<file path="src/rtl/obi_req_buffer.sv">
// obi_req_buffer
//   OBI request-channel buffer. A DEPTH-entry circular FIFO decouples the
//   upstream req/gnt handshake from the downstream one. It has optional
//   same-cycle fall-through when empty, a synchronous flush, and occupancy
//   status outputs.
//
// Ports
//   clk_i, rst_ni              clock, synchronous active-low reset
//   flush_i                    drop all stored entries at the next edge
//   s_req_i/s_we_i/s_be_i/
//   s_addr_i/s_wdata_i         upstream request
//   s_gnt_o                    upstream grant (registered state + flush_i only)
//   m_req_o/m_we_o/m_be_o/
//   m_addr_o/m_wdata_o         downstream request (head entry, or s_* on bypass)
//   m_gnt_i                    downstream grant
//   count_o, full_o, empty_o   occupancy
module obi_req_buffer #(
  parameter int ADDR_WIDTH   = 32,
  parameter int DATA_WIDTH   = 32,
  parameter int DEPTH        = 4,
  parameter bit FALL_THROUGH = 1'b0,
  localparam int BE_WIDTH    = DATA_WIDTH / 8,
  localparam int CW          = $clog2(DEPTH + 1)
) (
  input  logic                  clk_i,
  input  logic                  rst_ni,
  input  logic                  flush_i,
  input  logic                  s_req_i,
  input  logic                  s_we_i,
  input  logic [BE_WIDTH-1:0]   s_be_i,
  input  logic [ADDR_WIDTH-1:0] s_addr_i,
  input  logic [DATA_WIDTH-1:0] s_wdata_i,
  output logic                  s_gnt_o,
  output logic                  m_req_o,
  output logic                  m_we_o,
  output logic [BE_WIDTH-1:0]   m_be_o,
  output logic [ADDR_WIDTH-1:0] m_addr_o,
  output logic [DATA_WIDTH-1:0] m_wdata_o,
  input  logic                  m_gnt_i,
  output logic [CW-1:0]         count_o,
  output logic                  full_o,
  output logic                  empty_o
);

  localparam int PW = (DEPTH > 1) ? $clog2(DEPTH) : 1;

  typedef struct packed {
    logic                  we;
    logic [BE_WIDTH-1:0]   be;
    logic [ADDR_WIDTH-1:0] addr;
    logic [DATA_WIDTH-1:0] wdata;
  } ent_t;

  ent_t          mem [DEPTH];
  ent_t          s_ent, head;
  logic [PW-1:0] wptr, rptr;
  logic [CW-1:0] cnt;
  logic          bypass, push, pop;

  assign s_ent   = '{we: s_we_i, be: s_be_i, addr: s_addr_i, wdata: s_wdata_i};
  assign full_o  = (cnt == CW'(DEPTH));
  assign empty_o = (cnt == '0);
  assign count_o = cnt;

  // Grant is a function of stored occupancy and flush only, so downstream
  // back-pressure never reaches the upstream grant combinationally.
  assign s_gnt_o = !full_o && !flush_i;

  // Fall-through path: only when nothing is stored, so ordering is preserved.
  assign bypass = FALL_THROUGH && empty_o;

  always_comb begin
    head    = mem[rptr];
    m_req_o = !empty_o;
    if (bypass) begin
      head    = s_ent;
      // A flushed upstream request is not granted, so it must not go out.
      m_req_o = s_req_i && !flush_i;
    end
  end

  assign m_we_o    = head.we;
  assign m_be_o    = head.be;
  assign m_addr_o  = head.addr;
  assign m_wdata_o = head.wdata;

  // A bypassed request that is granted downstream is never stored.
  assign push = s_req_i && s_gnt_o && !(bypass && m_gnt_i);
  assign pop  = !empty_o && m_gnt_i;

  function automatic logic [PW-1:0] ptr_inc(input logic [PW-1:0] p);
    // Explicit wrap so non-power-of-two depths work.
    return (p == PW'(DEPTH - 1)) ? '0 : p + 1'b1;
  endfunction

  always_ff @(posedge clk_i) begin
    if (!rst_ni || flush_i) begin
      wptr <= '0;
      rptr <= '0;
      cnt  <= '0;
    end else begin
      if (push) wptr <= ptr_inc(wptr);
      if (pop)  rptr <= ptr_inc(rptr);
      cnt <= cnt + CW'(push) - CW'(pop);
    end
  end

  // Storage is not reset; its contents are only visible through count.
  always_ff @(posedge clk_i) begin
    if (push) mem[wptr] <= s_ent;
  end

endmodule
</file>
<file path="config.mk">
export PLATFORM = ihp-sg13g2
export DESIGN_NAME = obi_req_buffer
export DESIGN_NICKNAME = d
export VERILOG_FILES = /design/src/rtl/obi_req_buffer.sv
export SDC_FILE = /design/constraint.sdc
export NUM_CORES = 1
export LEC_CHECK = 0
export BUFFER_PORTS_ARGS = -buffer_cell sg13g2_buf_2
export CORE_UTILIZATION = 58
export DETAILED_ROUTE_END_ITERATION = 8
export PLACE_DENSITY = 0.82
export SYNTH_ARGS = -nofsm -noshare
export SYNTH_HDL_FRONTEND = slang
export SYNTH_SLANG_ARGS = --single-unit
</file>
<file path="constraint.sdc">
create_clock -name clk_i -period 1.6 [get_ports clk_i]
set_input_delay 0.08 -clock clk_i [delete_from_list [all_inputs] [get_ports clk_i]]
set_output_delay 0.08 -clock clk_i [all_outputs]
set_load 0.05 [all_outputs]
</file>
# [After elaboration in Yosys (flattened, before gate mapping)]
# Memory sizes are Yosys's and may differ from the RTL's. A register that Yosys moved wholly into a read port is not among the register bits.
# Cells that the tools add are included.
[totals] reg_bits=7 ramBits=276 input_bits=74 n_memories=1
[classes] addsub=4 n_eq_ne=3 muxes=6 n_reduce_logical=9
[mem_list] name="mem" words=4 word_bits=69 read_ports=1 rd_ports_with_merged_regs=1 wr=1 line="54" source="ent_t mem [DEPTH];"
[ops] operator="2-bit two-way mux" n=4
[ops] operator="2-bit by 1-bit adder with 2-bit output, second input constant" n=2
[ops] operator="2-bit == test, second input constant" n=2
[ops] operator="1-bit logical NOT" n=4
[ops] operator="3-bit by 1-bit adder with 3-bit output" n=1
[ops] operator="3-bit == test, second input constant" n=1
[ops] operator="1-bit logical AND" n=3
[ops] operator="3-bit logical NOT" n=1
[ops] operator="3-bit by 1-bit subtractor with 3-bit output" n=1
[ops] operator="1-bit two-way mux" n=2
[ops] operator="1-bit logical OR" n=1

# [Depth between registers and ports, before layout]
# Gate-level depths: netlist of the first run.
[logic_depth] ltp_word=6 ltp_mapped=8

# [Worst setup path after synthesis of the first run]
# OpenSTA, ideal clock, no wires.
[synth_timing] path_kind="register to register" from="register cnt[2] (netlist: count_o[2])" to="register with a tool-made name" setup_time_ns=0.124 t_arrival_ns=1.682 required_time_ns=1.476 slack_ns=-0.206 stages_incl_launch_ff=7 n_path_buf=1 synth_period_minus_slack_ns=1.806 path_cell_list="dfrbpq_1 buf_2 nor3_1 inv_1 nand3_1 xor2_1 nor2_1"
[synth_rtl] item="start: declaration" line="57" source="logic [CW-1:0] cnt;"
[synth_rtl] item="start signal: assignment" line="104" source="cnt <= cnt + CW'(push) - CW'(pop);"

==> impl_results.html, run 1 <==
<table>
<tr><th>Metric</th><th>Value</th></tr>
<tr><th colspan="2">Status</th></tr>
<tr><td>Status</td><td>complete, no violations</td></tr>
<tr><th colspan="2">Setup path</th></tr>
<tr><td>Kind of critical path</td><td>reg -&gt; out</td></tr>
<tr><td>Number of cell instances on the worst register-to-register path</td><td>6</td></tr>
<tr><td>Reg-to-Reg End</td><td>mem[3][27]</td></tr>
<tr><td>Peak per-stage delay on the critical path</td><td>slightly below 0.3 ns</td></tr>
<tr><td>Cell-by-cell listing of the critical path</td><td>buf_2 -&gt; buf_2 -&gt; mux4_1 -&gt; buf_2</td></tr>
<tr><td>Crit path launch type</td><td>flop</td></tr>
<tr><td>Worst endpoint required time</td><td>1.52 ns</td></tr>
<tr><td>CP endpoint kind</td><td>output pin</td></tr>
<tr><td>Startpoint of the lowest-slack register-to-register path</td><td>count_o[0]</td></tr>
<tr><td>Critical path's slowest cell</td><td>sg13g2_mux4_1</td></tr>
<tr><td>Crit-path most repeated cell</td><td>sg13g2_buf_2</td></tr>
<tr><td>Setup slack of the worst register-to-register path</td><td>0.19 ns</td></tr>
<tr><td>Data arrival time at the worst-slack endpoint</td><td>about 1.4 ns</td></tr>
<tr><td>Top fanout value on the critical path</td><td>7</td></tr>
<tr><th colspan="2">Pwr</th></tr>
<tr><td>Clock share of power</td><td>32.0%</td></tr>
<tr><td>Cell internal power dissipation</td><td>15800 uW</td></tr>
<tr><td>Fraction of power consumed by combinational cells</td><td>10.1%</td></tr>
<tr><td>P per Cell Area</td><td>653 nW/um^2</td></tr>
<tr><td>Static Leak</td><td>between 0.8 and 0.9 uW</td></tr>
<tr><td>Net switching power</td><td>3330 uW</td></tr>
<tr><td>Worst voltage drop across the vdd grid</td><td>between 20 and 25 mV</td></tr>
<tr><td>Sw Share</td><td>17.4%</td></tr>
<tr><td>Flop pwr share</td><td>57.8%</td></tr>
<tr><th colspan="2">Synth</th></tr>
<tr><td>Post-synthesis instance area</td><td>23000 sq um</td></tr>
<tr><td>Post-synthesis area per instance</td><td>approximately 31 sq um</td></tr>
<tr><td>Top FF cell, synth</td><td>sg13g2_dfrbpq_1</td></tr>
<tr><td>Count of distinct cell types in the synthesized netlist</td><td>29</td></tr>
<tr><td>Library cell with the largest summed area after synthesis</td><td>sg13g2_dfrbpq_1</td></tr>
<tr><td>Top area cells in the synthesized netlist</td><td>sg13g2_dfrbpq_1, sg13g2_mux2_1, sg13g2_mux4_1, sg13g2_buf_8, sg13g2_buf_16</td></tr>
<tr><td>YS warnings</td><td>1</td></tr>
<tr><td>FF+latch count, synth</td><td>285</td></tr>
<tr><td>Area share of the largest cell type after synthesis</td><td>60.6%</td></tr>
<tr><td>Cells after synthesis</td><td>732</td></tr>
<tr><td>Register area share after synthesis</td><td>60.6%</td></tr>
<tr><th colspan="2">Timing</th></tr>
<tr><td>Setup repair after global routing missed its margin</td><td>false</td></tr>
<tr><td>Final Hold Vio Count</td><td>0</td></tr>
<tr><td>Worst Max-Slew Pin Slew</td><td>0.302 ns</td></tr>
<tr><td>Remaining max-slew budget at the tightest pin</td><td>88.0%</td></tr>
<tr><td>Setup TNS</td><td>0 ns</td></tr>
<tr><td>Highest Clock Rate</td><td>0.697 GHz</td></tr>
<tr><td>Shortest clock period the worst path allows after layout</td><td>1.44 ns</td></tr>
<tr><td>Final period util</td><td>89.7%</td></tr>
<tr><td>Fin. max-slew vios</td><td>0</td></tr>
<tr><td>Max-fanout violation count</td><td>0</td></tr>
<tr><td>Final-layout worst hold slack</td><td>0.0628 ns</td></tr>
<tr><td>Setup clock skew after layout</td><td>about 0.0066 ns</td></tr>
<tr><td># setup viols final</td><td>0</td></tr>
<tr><th colspan="2">Place</th></tr>
<tr><td>Count of port buffers added during placement</td><td>149</td></tr>
<tr><td>Routability congestion estimate from global placement</td><td>slightly above 0.5</td></tr>
<tr><td>Half-perimeter wire length after detailed placement</td><td>28.1 mm</td></tr>
<tr><th colspan="2">Routing</th></tr>
<tr><td>Number of optimization iterations in the first detailed-route pass</td><td>4</td></tr>
<tr><td>Count of vias placed by the detailed router</td><td>7261</td></tr>
<tr><td>Antenna violation net count after detailed routing</td><td>0</td></tr>
<tr><td>Residual DRC</td><td>0</td></tr>
<tr><td>Vias/cell</td><td>5.56</td></tr>
<tr><td>Detailed Route WL</td><td>38.5 mm</td></tr>
<tr><td>Post-detailed-route wirelength per cell</td><td>between 20 and 30 um</td></tr>
<tr><td>Number of DRC violations after detailed-routing iteration 0</td><td>approximately 400</td></tr>
<tr><th colspan="2">Floorplanning</th></tr>
<tr><td>IO Count</td><td>150</td></tr>
<tr><td>Effective utilization at floorplan</td><td>about 59%</td></tr>
<tr><td>Number of well taps</td><td>0</td></tr>
<tr><td>Standard-cell rows</td><td>52</td></tr>
<tr><td>Die outline width</td><td>234 um</td></tr>
<tr><td>Die boundary height</td><td>234 um</td></tr>
<tr><td>Placeable core region</td><td>39100 sq um</td></tr>
<tr><td>Overall die area</td><td>roughly 55000 sq um</td></tr>
<tr><th colspan="2">Finish</th></tr>
<tr><td>Final net count</td><td>1376</td></tr>
<tr><td>Number of diodes</td><td>0</td></tr>
<tr><td>Synthesis-to-layout area growth</td><td>27.1%</td></tr>
<tr><td>Ratio of cells with drive above 1 in the final layout</td><td>~18%</td></tr>
<tr><th colspan="2">Clock tree</th></tr>
<tr><td>Sink count of the clock tree</td><td>285</td></tr>
<tr><td>Buffer levels on the longest clock path</td><td>3</td></tr>
<tr><td>Clock insertion delay at the later pin of the skew report</td><td>0.30 ns</td></tr>
<tr><td>Post-CTS repair timing setup buffer count</td><td>0</td></tr>
<tr><td>Buffer type at the clock tree root</td><td>sg13g2_buf_8</td></tr>
<tr><td>Number of CTS-inserted buffers</td><td>45</td></tr>
<tr><td>Max H-tree Level</td><td>3</td></tr>
<tr><td>Reg clk slew, reported paths</td><td>0.03 ns</td></tr>
<tr><td>TritonCTS clock tree</td><td>built</td></tr>
<tr><th colspan="2">Global routing</th></tr>
<tr><td>First-pass GRT wire length</td><td>59.1 mm</td></tr>
<tr><td>Initial antenna violation count</td><td>0</td></tr>
<tr><td>Via count of the first global-routing pass</td><td>approximately 8200</td></tr>
<tr><td>Overflow left after global routing</td><td>0</td></tr>
<tr><td>Global-route usage over all layers</td><td>a little under a tenth</td></tr>
<tr><td>Maximum number of pins on one net before global-route repair</td><td>9</td></tr>
<tr><th colspan="2">Hold path</th></tr>
<tr><td>Path category of the worst min-delay check</td><td>in -&gt; reg</td></tr>
<tr><td>Critical hold path startpoint</td><td>m_gnt_i</td></tr>
<tr><td>Depth of the worst hold-timing path</td><td>4</td></tr>
<tr><th colspan="2">Job</th></tr>
<tr><td>Number of max-capacitance violations reported</td><td>0</td></tr>
</table>
through the flow:
stage	worst slack (ns)	instances	total power (uW)	cell area, sq um	util [%]
after floorplan	0.148	1016	12400	25100	-
after global placement	0.203	1186	12900	26100	66.8
after detailed placement	0.186	1186	13000	26100	66.8
after CTS	0.115	1305	19200	29300	74.9
after global routing	0.0363	1305	19600	29300	74.9
final	0.165	1305	19100	29300	74.9
power groups by stage:
stage          Sequential [uW]  Clock (uW)  Combinational, uW
2_1_floorplan            11000           0               1390
3_3_place_gp             11100           0               1790
3_5_place_dp             11100           0               1820
4_1_cts                  11100        6180               1940
5_1_grt                  11100        6430               2070
6_report                 11100        6130               1940
per-layer routing:
layer	part of all wire (%)	up-vias	track usage [%]	routed length, um
Metal5	0.016	-	0	6
Metal4	1.1	2	0.111	411
Metal3	42	71	14.2	16200
Metal2	57	3297	23.6	21900
Metal1	-	3891	-	-
how the worst max path moves through the flow:
stage               start            end  slack (ns)
3_3_place_gp   count_o[0]     mem[3][31]        0.20
6_report             flop   m_wdata_o[8]        0.16
2_1_floorplan  count_o[1]     mem[3][58]        0.15
5_1_grt              flop  m_wdata_o[12]        0.04
3_5_place_dp   count_o[0]     mem[3][27]        0.19
4_1_cts              flop  m_wdata_o[12]        0.12
cell families after synthesis:
family	after synthesis	synth area share, %
muxes	345	33.1
AOI/OAI and AO/OA	10	0.457
buffers and inverters	58	4.36
DFF	285	60.6
other	1	0.0315
and+or+nand+nor	30	1.21
xor gates and xnor gates	3	0.189
placed cells by master, fill, tap and decap left out, types with 2 or more instances in the layout:
master / count
sg13g2_nand2b_1: 4
sg13g2_buf_2: 175
sg13g2_tiehi: 285
sg13g2_nand2_1: 3
sg13g2_dfrbpq_1: 285
sg13g2_buf_4: 2
sg13g2_nand3_1: 6
sg13g2_a21oi_1: 5
sg13g2_buf_8: 11
sg13g2_nor2b_1: 2
sg13g2_o21ai_1: 2
sg13g2_dlygate4sd3_1: 69
sg13g2_mux4_1: 69
sg13g2_buf_1: 46
sg13g2_nor2_1: 7
sg13g2_xor2_1: 2
sg13g2_buf_16: 40
sg13g2_inv_1: 4
sg13g2_mux2_1: 276
layout make-up:
type | instances | area, sq um
sequential | 285 | 14000
timing repair buffer | 293 | 3100
fill | 1391 | 9790
tie | 285 | 2070
clock buffer | 50 | 2050
inverter | 4 | 21.8
multi-input combinational | 388 | 8070
what timing repair did:
action | in CTS | in global routing
setup endpoints to repair | 0 | 0
resized for setup | 0 | 0
endpoints found under the hold margin | 266 | 0
hold buffers | 69 | 0
sequential cells by signal, summed over array words and instances, names as in the netlist, named ones only:
signal and flops:
mem 276, count_o 3, rptr 2, wptr 2
cells in the mapped netlist, types with 3 or more instances:
cell             instances
sg13g2_inv_1             4
sg13g2_buf_8            21
sg13g2_mux4_1           69
sg13g2_buf_2             9
sg13g2_nor2_1            7
sg13g2_dfrbpq_1        285
sg13g2_buf_16            4
sg13g2_mux2_1          276
sg13g2_nand2_1           3
sg13g2_buf_1             9
sg13g2_nand3_1           6
sg13g2_nand2b_1          4
sg13g2_a21oi_1           5
sg13g2_buf_4            11
critical path, delay by kind of cell (launching register included):
kind                   cells  cell delay, ns
buffers and inverters      3            0.57
DFF                        1            0.19
muxes                      1            0.29
No activity file was read; power rests on OpenSTA's default activity.
==> inputs of run 2 (changes only) <==
Settings changed: ABC_AREA set to 1.
==> run 2 against run 1 <==
Effect of this change: clock skew about the same; wire length up 19%; sequential power about the same; largest power group unchanged; highest routed layer unchanged.
==> impl_results.html, run 2 <==
<table>
<tr><th>Metric</th><th>Value</th></tr>
<tr><th colspan="2">Status</th></tr>
<tr><td>Status</td><td>complete, no violations</td></tr>
<tr><th colspan="2">Clock tree</th></tr>
<tr><td>Reg clk slew, reported paths</td><td>0.02 ns</td></tr>
<tr><td>Buffer levels on the longest clock path</td><td>3</td></tr>
<tr><td>TritonCTS clock tree</td><td>built</td></tr>
<tr><td>Max H-tree Level</td><td>3</td></tr>
<tr><td>Clock insertion delay at the later pin of the skew report</td><td>0.30 ns</td></tr>
<tr><td>Buffer type at the clock tree root</td><td>sg13g2_buf_8</td></tr>
<tr><td>Number of CTS-inserted buffers</td><td>45</td></tr>
<tr><td>Sink count of the clock tree</td><td>around 290</td></tr>
<tr><th colspan="2">Floorplanning</th></tr>
<tr><td>Placeable core region</td><td>39500 sq um</td></tr>
<tr><td>Effective utilization at floorplan</td><td>59.6%</td></tr>
<tr><td>Overall die area</td><td>about 56000 sq um</td></tr>
<tr><td>Standard-cell rows</td><td>52</td></tr>
<tr><td>Die outline width</td><td>approximately 240 um</td></tr>
<tr><td>IO Count</td><td>150</td></tr>
<tr><td>Die boundary height</td><td>237 um</td></tr>
<tr><td>Number of well taps</td><td>0</td></tr>
<tr><th colspan="2">Synth</th></tr>
<tr><td>Cells after synthesis</td><td>1417</td></tr>
<tr><td>FF+latch count, synth</td><td>285</td></tr>
<tr><td>YS warnings</td><td>1</td></tr>
<tr><td>Count of distinct cell types in the synthesized netlist</td><td>24</td></tr>
<tr><td>Area share of the largest cell type after synthesis</td><td>59.3%</td></tr>
<tr><td>Post-synthesis instance area</td><td>23600 sq um</td></tr>
<tr><td>Leading cell type by number of instances after synthesis</td><td>sg13g2_nand2_1</td></tr>
<tr><td>Top cells by count, synth</td><td>sg13g2_nand2_1, sg13g2_dfrbpq_1, sg13g2_o21ai_1, sg13g2_a21oi_1, sg13g2_inv_1</td></tr>
<tr><td>Top FF cell, synth</td><td>sg13g2_dfrbpq_1</td></tr>
<tr><td>Top area cells in the synthesized netlist</td><td>sg13g2_dfrbpq_1, sg13g2_nand2_1, sg13g2_o21ai_1, sg13g2_a21oi_1, sg13g2_a22oi_1</td></tr>
<tr><td>Library cell with the largest summed area after synthesis</td><td>sg13g2_dfrbpq_1</td></tr>
<tr><td>Post-synthesis area per instance</td><td>16.6 sq um</td></tr>
<tr><td>Register area share after synthesis</td><td>59.3%</td></tr>
<tr><th colspan="2">Finish</th></tr>
<tr><td>Layout fillers</td><td>1721</td></tr>
<tr><td>Commonest non-fill, non-tap cells in the layout</td><td>sg13g2_nand2_1, sg13g2_tiehi, sg13g2_dfrbpq_1</td></tr>
<tr><td>Fin area</td><td>29400 sq um</td></tr>
<tr><td>Most common library cell in the layout ignoring fill and taps</td><td>sg13g2_nand2_1</td></tr>
<tr><td>Synthesis-to-layout area growth</td><td>25.0%</td></tr>
<tr><td>Most flop-heavy register</td><td>mem</td></tr>
<tr><td>Final net count</td><td>between 2000 and 2500</td></tr>
<tr><td>Ratio of cells with drive above 1 in the final layout</td><td>between 10% and 20%</td></tr>
<tr><td>Number of diodes</td><td>0</td></tr>
<tr><td>Max reg flops</td><td>about 280</td></tr>
<tr><th colspan="2">Timing</th></tr>
<tr><td>Worst path setup slack after routing</td><td>between 0.1 and 0.15 ns</td></tr>
<tr><td>Shortest clock period the worst path allows after layout</td><td>1.50 ns</td></tr>
<tr><td>Fin. max-slew vios</td><td>0</td></tr>
<tr><td>Final period util</td><td>93.6%</td></tr>
<tr><td>Setup clock skew after layout</td><td>0.00693 ns</td></tr>
<tr><td>Remaining max-slew budget at the tightest pin</td><td>91.0%</td></tr>
<tr><td>Setup TNS</td><td>0 ns</td></tr>
<tr><td>Final Hold Vio Count</td><td>0</td></tr>
<tr><td>Max-fanout violation count</td><td>0</td></tr>
<tr><td># setup viols final</td><td>0</td></tr>
<tr><td>Worst Max-Slew Pin Slew</td><td>0.225 ns</td></tr>
<tr><td>Highest Clock Rate</td><td>0.668 GHz</td></tr>
<tr><td>Final-layout worst hold slack</td><td>0.0245 ns</td></tr>
<tr><td>Setup repair after global routing missed its margin</td><td>false</td></tr>
<tr><th colspan="2">Setup path</th></tr>
<tr><td>Worst endpoint required time</td><td>1.52 ns</td></tr>
<tr><td>Data arrival time at the worst-slack endpoint</td><td>1.42 ns</td></tr>
<tr><td>Crit path launch type</td><td>flop</td></tr>
<tr><td>Startpoint of the lowest-slack register-to-register path</td><td>count_o[1]</td></tr>
<tr><td>Number of cell instances on the worst register-to-register path</td><td>7</td></tr>
<tr><td>Kind of critical path</td><td>reg -&gt; out</td></tr>
<tr><td>Setup slack of the worst register-to-register path</td><td>around 0.2 ns</td></tr>
<tr><td>Reg-to-Reg End</td><td>mem[0][4]</td></tr>
<tr><td>CP endpoint kind</td><td>output pin</td></tr>
<tr><td>Top fanout value on the critical path</td><td>8</td></tr>
<tr><th colspan="2">Routing</th></tr>
<tr><td>Number of DRC violations after detailed-routing iteration 0</td><td>597</td></tr>
<tr><td>Antenna violation net count after detailed routing</td><td>0</td></tr>
<tr><td>Metal3 Routed Length</td><td>roughly 19 mm</td></tr>
<tr><td>Detailed Route WL</td><td>around 46 mm</td></tr>
<tr><td>Number of optimization iterations in the first detailed-route pass</td><td>5</td></tr>
<tr><td>Metal4 Routed Length</td><td>1.41 mm</td></tr>
<tr><td>Total routed wire length on the Metal2 layer</td><td>25.3 mm</td></tr>
<tr><td>Post-detailed-route wirelength per cell</td><td>between 20 and 25 um</td></tr>
<tr><td>Vias/cell</td><td>5.55</td></tr>
<tr><td>Count of vias placed by the detailed router</td><td>~11000</td></tr>
<tr><td>Residual DRC</td><td>0</td></tr>
<tr><th colspan="2">Place</th></tr>
<tr><td>Count of port buffers added during placement</td><td>149</td></tr>
<tr><td>Routability congestion estimate from global placement</td><td>approximately 0.52</td></tr>
<tr><td>Dpl cell area</td><td>27200 sq um</td></tr>
<tr><td>Setup slack after placement</td><td>0.204 ns</td></tr>
<tr><td>Half-perimeter wire length after detailed placement</td><td>35.1 mm</td></tr>
<tr><th colspan="2">Global routing</th></tr>
<tr><td>Via count of the first global-routing pass</td><td>11100</td></tr>
<tr><td>First-pass GRT wire length</td><td>72.1 mm</td></tr>
<tr><td>Initial antenna violation count</td><td>0</td></tr>
<tr><td>Maximum number of pins on one net before global-route repair</td><td>9</td></tr>
<tr><td>Global-route usage over all layers</td><td>10.6%</td></tr>
<tr><td>Overflow left after global routing</td><td>0</td></tr>
<tr><th colspan="2">Hold path</th></tr>
<tr><td>Critical hold path startpoint</td><td>s_be_i[1]</td></tr>
<tr><td>Path category of the worst min-delay check</td><td>in -&gt; reg</td></tr>
<tr><td>Hold path endpoint</td><td>mem[0][65]</td></tr>
<tr><td>Depth of the worst hold-timing path</td><td>3</td></tr>
<tr><th colspan="2">Pwr</th></tr>
<tr><td>Static Leak</td><td>between 0.8 and 0.9 uW</td></tr>
<tr><td>Worst voltage drop across the vdd grid</td><td>around 14 mV</td></tr>
<tr><td>P per Cell Area</td><td>approximately 640 nW/um^2</td></tr>
<tr><th colspan="2">Job</th></tr>
<tr><td>Number of max-capacitance violations reported</td><td>0</td></tr>
</table>
-- run 2: cell count changes after synthesis, moves of 5 or more --
| cell | before | now |
|---|---|---|
| sg13g2_o21ai_1 | 2 | 277 |
| sg13g2_mux2_1 | 276 | 0 |
| sg13g2_a21oi_1 | 5 | 139 |
| sg13g2_buf_1 | 9 | 47 |
| sg13g2_buf_2 | 9 | 28 |
| sg13g2_inv_1 | 4 | 81 |
| sg13g2_mux4_1 | 69 | 0 |
| sg13g2_buf_4 | 11 | 23 |
| sg13g2_buf_8 | 21 | 11 |
| sg13g2_nand2_2 | 0 | 5 |
| sg13g2_a22oi_1 | 0 | 69 |
| sg13g2_nand2_1 | 3 | 421 |
-- run 2: cells by family (layout without fill, tap and decap cells) --
family | after synthesis | count (layout) | synth area share (%)
AOI/OAI and AO/OA | 485 | 485 | 19.2
other | 1 | 285 | 0.0308
and+or+nand+nor | 451 | 451 | 14.2
xor gates and xnor gates | 2 | 2 | 0.123
buffers and inverters | 193 | 469 | 7.17
DFF | 285 | 285 | 59.3
-- run 2: metrics by stage --
stage                     power [uW]  cells  util [%]
after floorplan                12200   1701         -
after global placement         12700   1921      68.9
after detailed placement       12800   1921      68.9
after CTS                      18900   1977      74.3
after global routing           19400   1977      74.5
final                          18900   1977      74.5
-- run 2: where the power goes --
| part | internal (uW) | switching (uW) |
|---|---|---|
| clock network | 4080 | 2050 |
| logic | 585 | 1260 |
| registers | 10700 | 272 |
| total | 15300 | 3580 |
-- run 2: worst max path at each step --
stage / start / end / slack, ns
5_1_grt: flop / m_wdata_o[0] / 0.002
4_1_cts: flop / m_addr_o[18] / 0.007
3_3_place_gp: count_o[2] / mem[0][18] / 0.27
3_5_place_dp: count_o[1] / mem[0][2] / 0.20
2_1_floorplan: count_o[1] / mem[0][50] / 0.19
6_report: flop / m_wdata_o[0] / 0.10
-- run 2: timing repair --
action                                  CTS  global route
pin swaps                                 0             0
setup buffers                             0             0
gates resized for setup                   5            21
hold endpoints to repair                  9             0
hold buffers                              6             0
endpoints found under the setup margin    6            49
-- run 2: layout make-up --
cell class                      count  area [sq um]  area share [%]
Clock buffer                       50          2050            6.96
Inverter                           83           457            1.55
Multi-Input combinational cell    938          7900            26.8
Sequential cell                   285         14000            47.4
Tie cell                          285          2070            7.03
Timing Repair Buffer              336          3000            10.2
-- run 2: layer usage --
layer	vias up	share of wire, %	track usage (%)
Metal1	5795	-	-
Metal2	4939	55	27.5
Metal3	231	41	16.0
Metal4	6	3.1	0.264
Metal5	-	0.094	0
-- run 2: critical path, cell delays in order, from the launching register on --
cell and delay (ns):
sg13g2_dfrbpq_1 0.27, sg13g2_buf_2 0.17, sg13g2_buf_2 0.14, sg13g2_buf_2 0.15
sg13g2_a21oi_1 0.07, sg13g2_a22oi_1 0.13, sg13g2_buf_2 0.18
==> inputs of run 3 (changes only) <==
Settings changed: CORE_MARGIN set to 20.
==> run 3 against run 2 <==
Effect of this change: combinational power barely moved; fmax grew 1.8%; hold slack got worse by 0.0035 ns; clock power hardly changed; worst setup slack gained 0.027 ns; critical path depth stayed put; die area increased by 4.3%; non-clock buffer count increased by 22; largest cell class unchanged; core utilization grew 0.80 points; largest power group unchanged; global-route usage down 0.43 points; via count rose by 0.77%.
==> impl_results.html, run 3 (synthesis results as in run 2) <==
<table>
<tr><th>Metric</th><th>Value</th></tr>
<tr><th colspan="2">Routing</th></tr>
<tr><td>Vias/cell</td><td>5.53</td></tr>
<tr><td>Number of DRC violations after detailed-routing iteration 0</td><td>719</td></tr>
<tr><td>Residual DRC</td><td>0</td></tr>
<tr><td>Antenna violation net count after detailed routing</td><td>0</td></tr>
<tr><td>Number of optimization iterations in the first detailed-route pass</td><td>5</td></tr>
<tr><td>Count of vias placed by the detailed router</td><td>11100</td></tr>
<tr><td>Detailed Route WL</td><td>45.8 mm</td></tr>
<tr><td>Post-detailed-route wirelength per cell</td><td>22.9 um</td></tr>
<tr><th colspan="2">Setup path</th></tr>
<tr><td>Crit-path most repeated cell</td><td>sg13g2_buf_2</td></tr>
<tr><td>Critical path's slowest cell</td><td>sg13g2_dfrbpq_2</td></tr>
<tr><td>Top fanout value on the critical path</td><td>8</td></tr>
<tr><td>Worst endpoint required time</td><td>1.52 ns</td></tr>
<tr><td>CP endpoint kind</td><td>output pin</td></tr>
<tr><td>Data arrival time at the worst-slack endpoint</td><td>approximately 1.4 ns</td></tr>
<tr><td>Kind of critical path</td><td>reg -&gt; out</td></tr>
<tr><td>Cell-by-cell listing of the critical path</td><td>buf_4 -&gt; buf_1 -&gt; buf_2 -&gt; a21oi_1 -&gt; a22oi_1 -&gt; buf_2</td></tr>
<tr><td>Peak per-stage delay on the critical path</td><td>0.23 ns</td></tr>
<tr><td>Crit path launch type</td><td>flop</td></tr>
<tr><th colspan="2">Finish</th></tr>
<tr><td>Most common library cell in the layout ignoring fill and taps</td><td>sg13g2_nand2_1</td></tr>
<tr><td>Ratio of cells with drive above 1 in the final layout</td><td>a little over an eighth</td></tr>
<tr><td>Final net count</td><td>2070</td></tr>
<tr><td>Most flop-heavy register</td><td>mem</td></tr>
<tr><td>Layout fillers</td><td>1699</td></tr>
<tr><td>Number of diodes</td><td>0</td></tr>
<tr><td>Fin area</td><td>29800 sq um</td></tr>
<tr><td>Synthesis-to-layout area growth</td><td>26.3%</td></tr>
<tr><td>Area taken by multi-input logic gates</td><td>7900 sq um</td></tr>
<tr><td>Final core utilization</td><td>around 75%</td></tr>
<tr><td>Max reg flops</td><td>276</td></tr>
<tr><td>Area taken by flip-flops and latches</td><td>around 14000 sq um</td></tr>
<tr><td>Commonest non-fill, non-tap cells in the layout</td><td>sg13g2_nand2_1, sg13g2_tiehi, sg13g2_dfrbpq_1</td></tr>
<tr><th colspan="2">Clock tree</th></tr>
<tr><td>Reg clk slew, reported paths</td><td>about 0.030 ns</td></tr>
<tr><td>Clock insertion delay at the later pin of the skew report</td><td>0.30 ns</td></tr>
<tr><td>Max H-tree Level</td><td>3</td></tr>
<tr><td>Number of CTS-inserted buffers</td><td>between 40 and 50</td></tr>
<tr><td>Sink count of the clock tree</td><td>between 200 and 300</td></tr>
<tr><td>Buffer type at the clock tree root</td><td>sg13g2_buf_8</td></tr>
<tr><td>Buffer levels on the longest clock path</td><td>3</td></tr>
<tr><td>TritonCTS clock tree</td><td>built</td></tr>
<tr><td>Post-CTS repair timing setup buffer count</td><td>0</td></tr>
<tr><th colspan="2">Timing</th></tr>
<tr><td>Setup clock skew after layout</td><td>0.00639 ns</td></tr>
<tr><td>Shortest clock period the worst path allows after layout</td><td>roughly 1.5 ns</td></tr>
<tr><td>Final-layout worst hold slack</td><td>0.0210 ns</td></tr>
<tr><td>Final period util</td><td>91.9%</td></tr>
<tr><td># setup viols final</td><td>0</td></tr>
<tr><td>Fin. max-slew vios</td><td>0</td></tr>
<tr><td>Remaining max-slew budget at the tightest pin</td><td>91.9%</td></tr>
<tr><td>Setup repair after global routing missed its margin</td><td>false</td></tr>
<tr><td>Worst Max-Slew Pin Slew</td><td>between 0.2 and 0.25 ns</td></tr>
<tr><td>Max-fanout violation count</td><td>0</td></tr>
<tr><td>Final Hold Vio Count</td><td>0</td></tr>
<tr><td>Highest Clock Rate</td><td>around 0.7 GHz</td></tr>
<tr><th colspan="2">Floorplanning</th></tr>
<tr><td>Standard-cell rows</td><td>52</td></tr>
<tr><td>Die boundary height</td><td>242 um</td></tr>
<tr><td>IO Count</td><td>150</td></tr>
<tr><td>Placeable core region</td><td>about 40000 sq um</td></tr>
<tr><td>Effective utilization at floorplan</td><td>59.6%</td></tr>
<tr><td>Die outline width</td><td>242 um</td></tr>
<tr><td>Overall die area</td><td>58300 sq um</td></tr>
<tr><td>Number of well taps</td><td>0</td></tr>
<tr><th colspan="2">Place</th></tr>
<tr><td>Routability congestion estimate from global placement</td><td>0.526</td></tr>
<tr><td>Count of port buffers added during placement</td><td>149</td></tr>
<tr><td>Half-perimeter wire length after detailed placement</td><td>35.2 mm</td></tr>
<tr><td>Dpl cell area</td><td>27300 sq um</td></tr>
<tr><th colspan="2">Global routing</th></tr>
<tr><td>Global-route usage over all layers</td><td>10.2%</td></tr>
<tr><td>Overflow left after global routing</td><td>0</td></tr>
<tr><td>Via count of the first global-routing pass</td><td>roughly 11000</td></tr>
<tr><td>First-pass GRT wire length</td><td>71.8 mm</td></tr>
<tr><td>Maximum number of pins on one net before global-route repair</td><td>9</td></tr>
<tr><td>Initial antenna violation count</td><td>0</td></tr>
<tr><th colspan="2">Pwr</th></tr>
<tr><td>Worst voltage drop across the vdd grid</td><td>20.8 mV</td></tr>
<tr><td>P per Cell Area</td><td>636 nW/um^2</td></tr>
<tr><td>Static Leak</td><td>about 0.8 uW</td></tr>
<tr><th colspan="2">Job</th></tr>
<tr><td>Number of max-capacitance violations reported</td><td>0</td></tr>
<tr><th colspan="2">Status</th></tr>
<tr><td>Status</td><td>complete, no violations</td></tr>
<tr><th colspan="2">Hold path</th></tr>
<tr><td>Path category of the worst min-delay check</td><td>in -&gt; reg</td></tr>
</table>
==> run 3: timing repair <==
item                       4_1_cts  5_1_grt
pin swaps                        0        0
setup endpoints to repair       13       59
hold buffers                    20        1
gates resized for setup          8       20
hold endpoints to repair        42        1
==> run 3: path summary, 6_finish.rpt <==
| check | startpoint | endpoint | slack, ns | depth (start not counted) |
|---|---|---|---|---|
| hold / removal | s_addr_i[11] | mem[3][43] | 0.02 | 3 |
| hold reg to reg | mem[1][60] | mem[1][60] | 0.29 | 2 |
| setup / recovery | flop | m_addr_o[7] | 0.13 | 6 |
| setup reg to reg | count_o[1] | mem[3][39] | 0.18 | 9 |
==> run 3: per-layer routing <==
metal	up-vias	GRT usage, %	routed length [um]
Metal2	4960	26.5	25100
Metal1	5827	-	-
Metal4	2	0.158	1440
Metal3	266	15.4	19200
Metal5	-	0	15
==> run 3: cell type report <==
cell class              count  share of cell area (%)
flip-flops and latches    285                    46.9
multi-input cells         938                    26.5
repair buffers            358                    11.1
tie cells                 285                    6.95
clock buffers              50                    6.89
inverters                  83                    1.55
==> run 3: worst max-delay path: cells and delay by family, from the launching register on <==
| family | cells | cell delay [ns] |
|---|---|---|
| AOI/OAI and AO/OA | 2 | 0.20 |
| buffers and inverters | 4 | 0.66 |
| DFF | 1 | 0.23 |
==> run 3: stage by stage <==
| step | setup WS (ns) | TNS, ns | std cells | total power [uW] |
|---|---|---|---|---|
| floorplan | 0.189 | 0 | 1701 | 12200 |
| global placement | 0.254 | 0 | 1928 | 12700 |
| detailed placement | 0.214 | 0 | 1928 | 12800 |
| CTS | -0.0151 | -0.0362 | 1998 | 19000 |
| global route | 0.00496 | 0 | 1999 | 19400 |
| finish | 0.129 | 0 | 1999 | 18900 |
==> run 3: power by group <==
group	switching, uW	internal [uW]
clock network	2040	4080
registers	277	10700
logic	1260	603
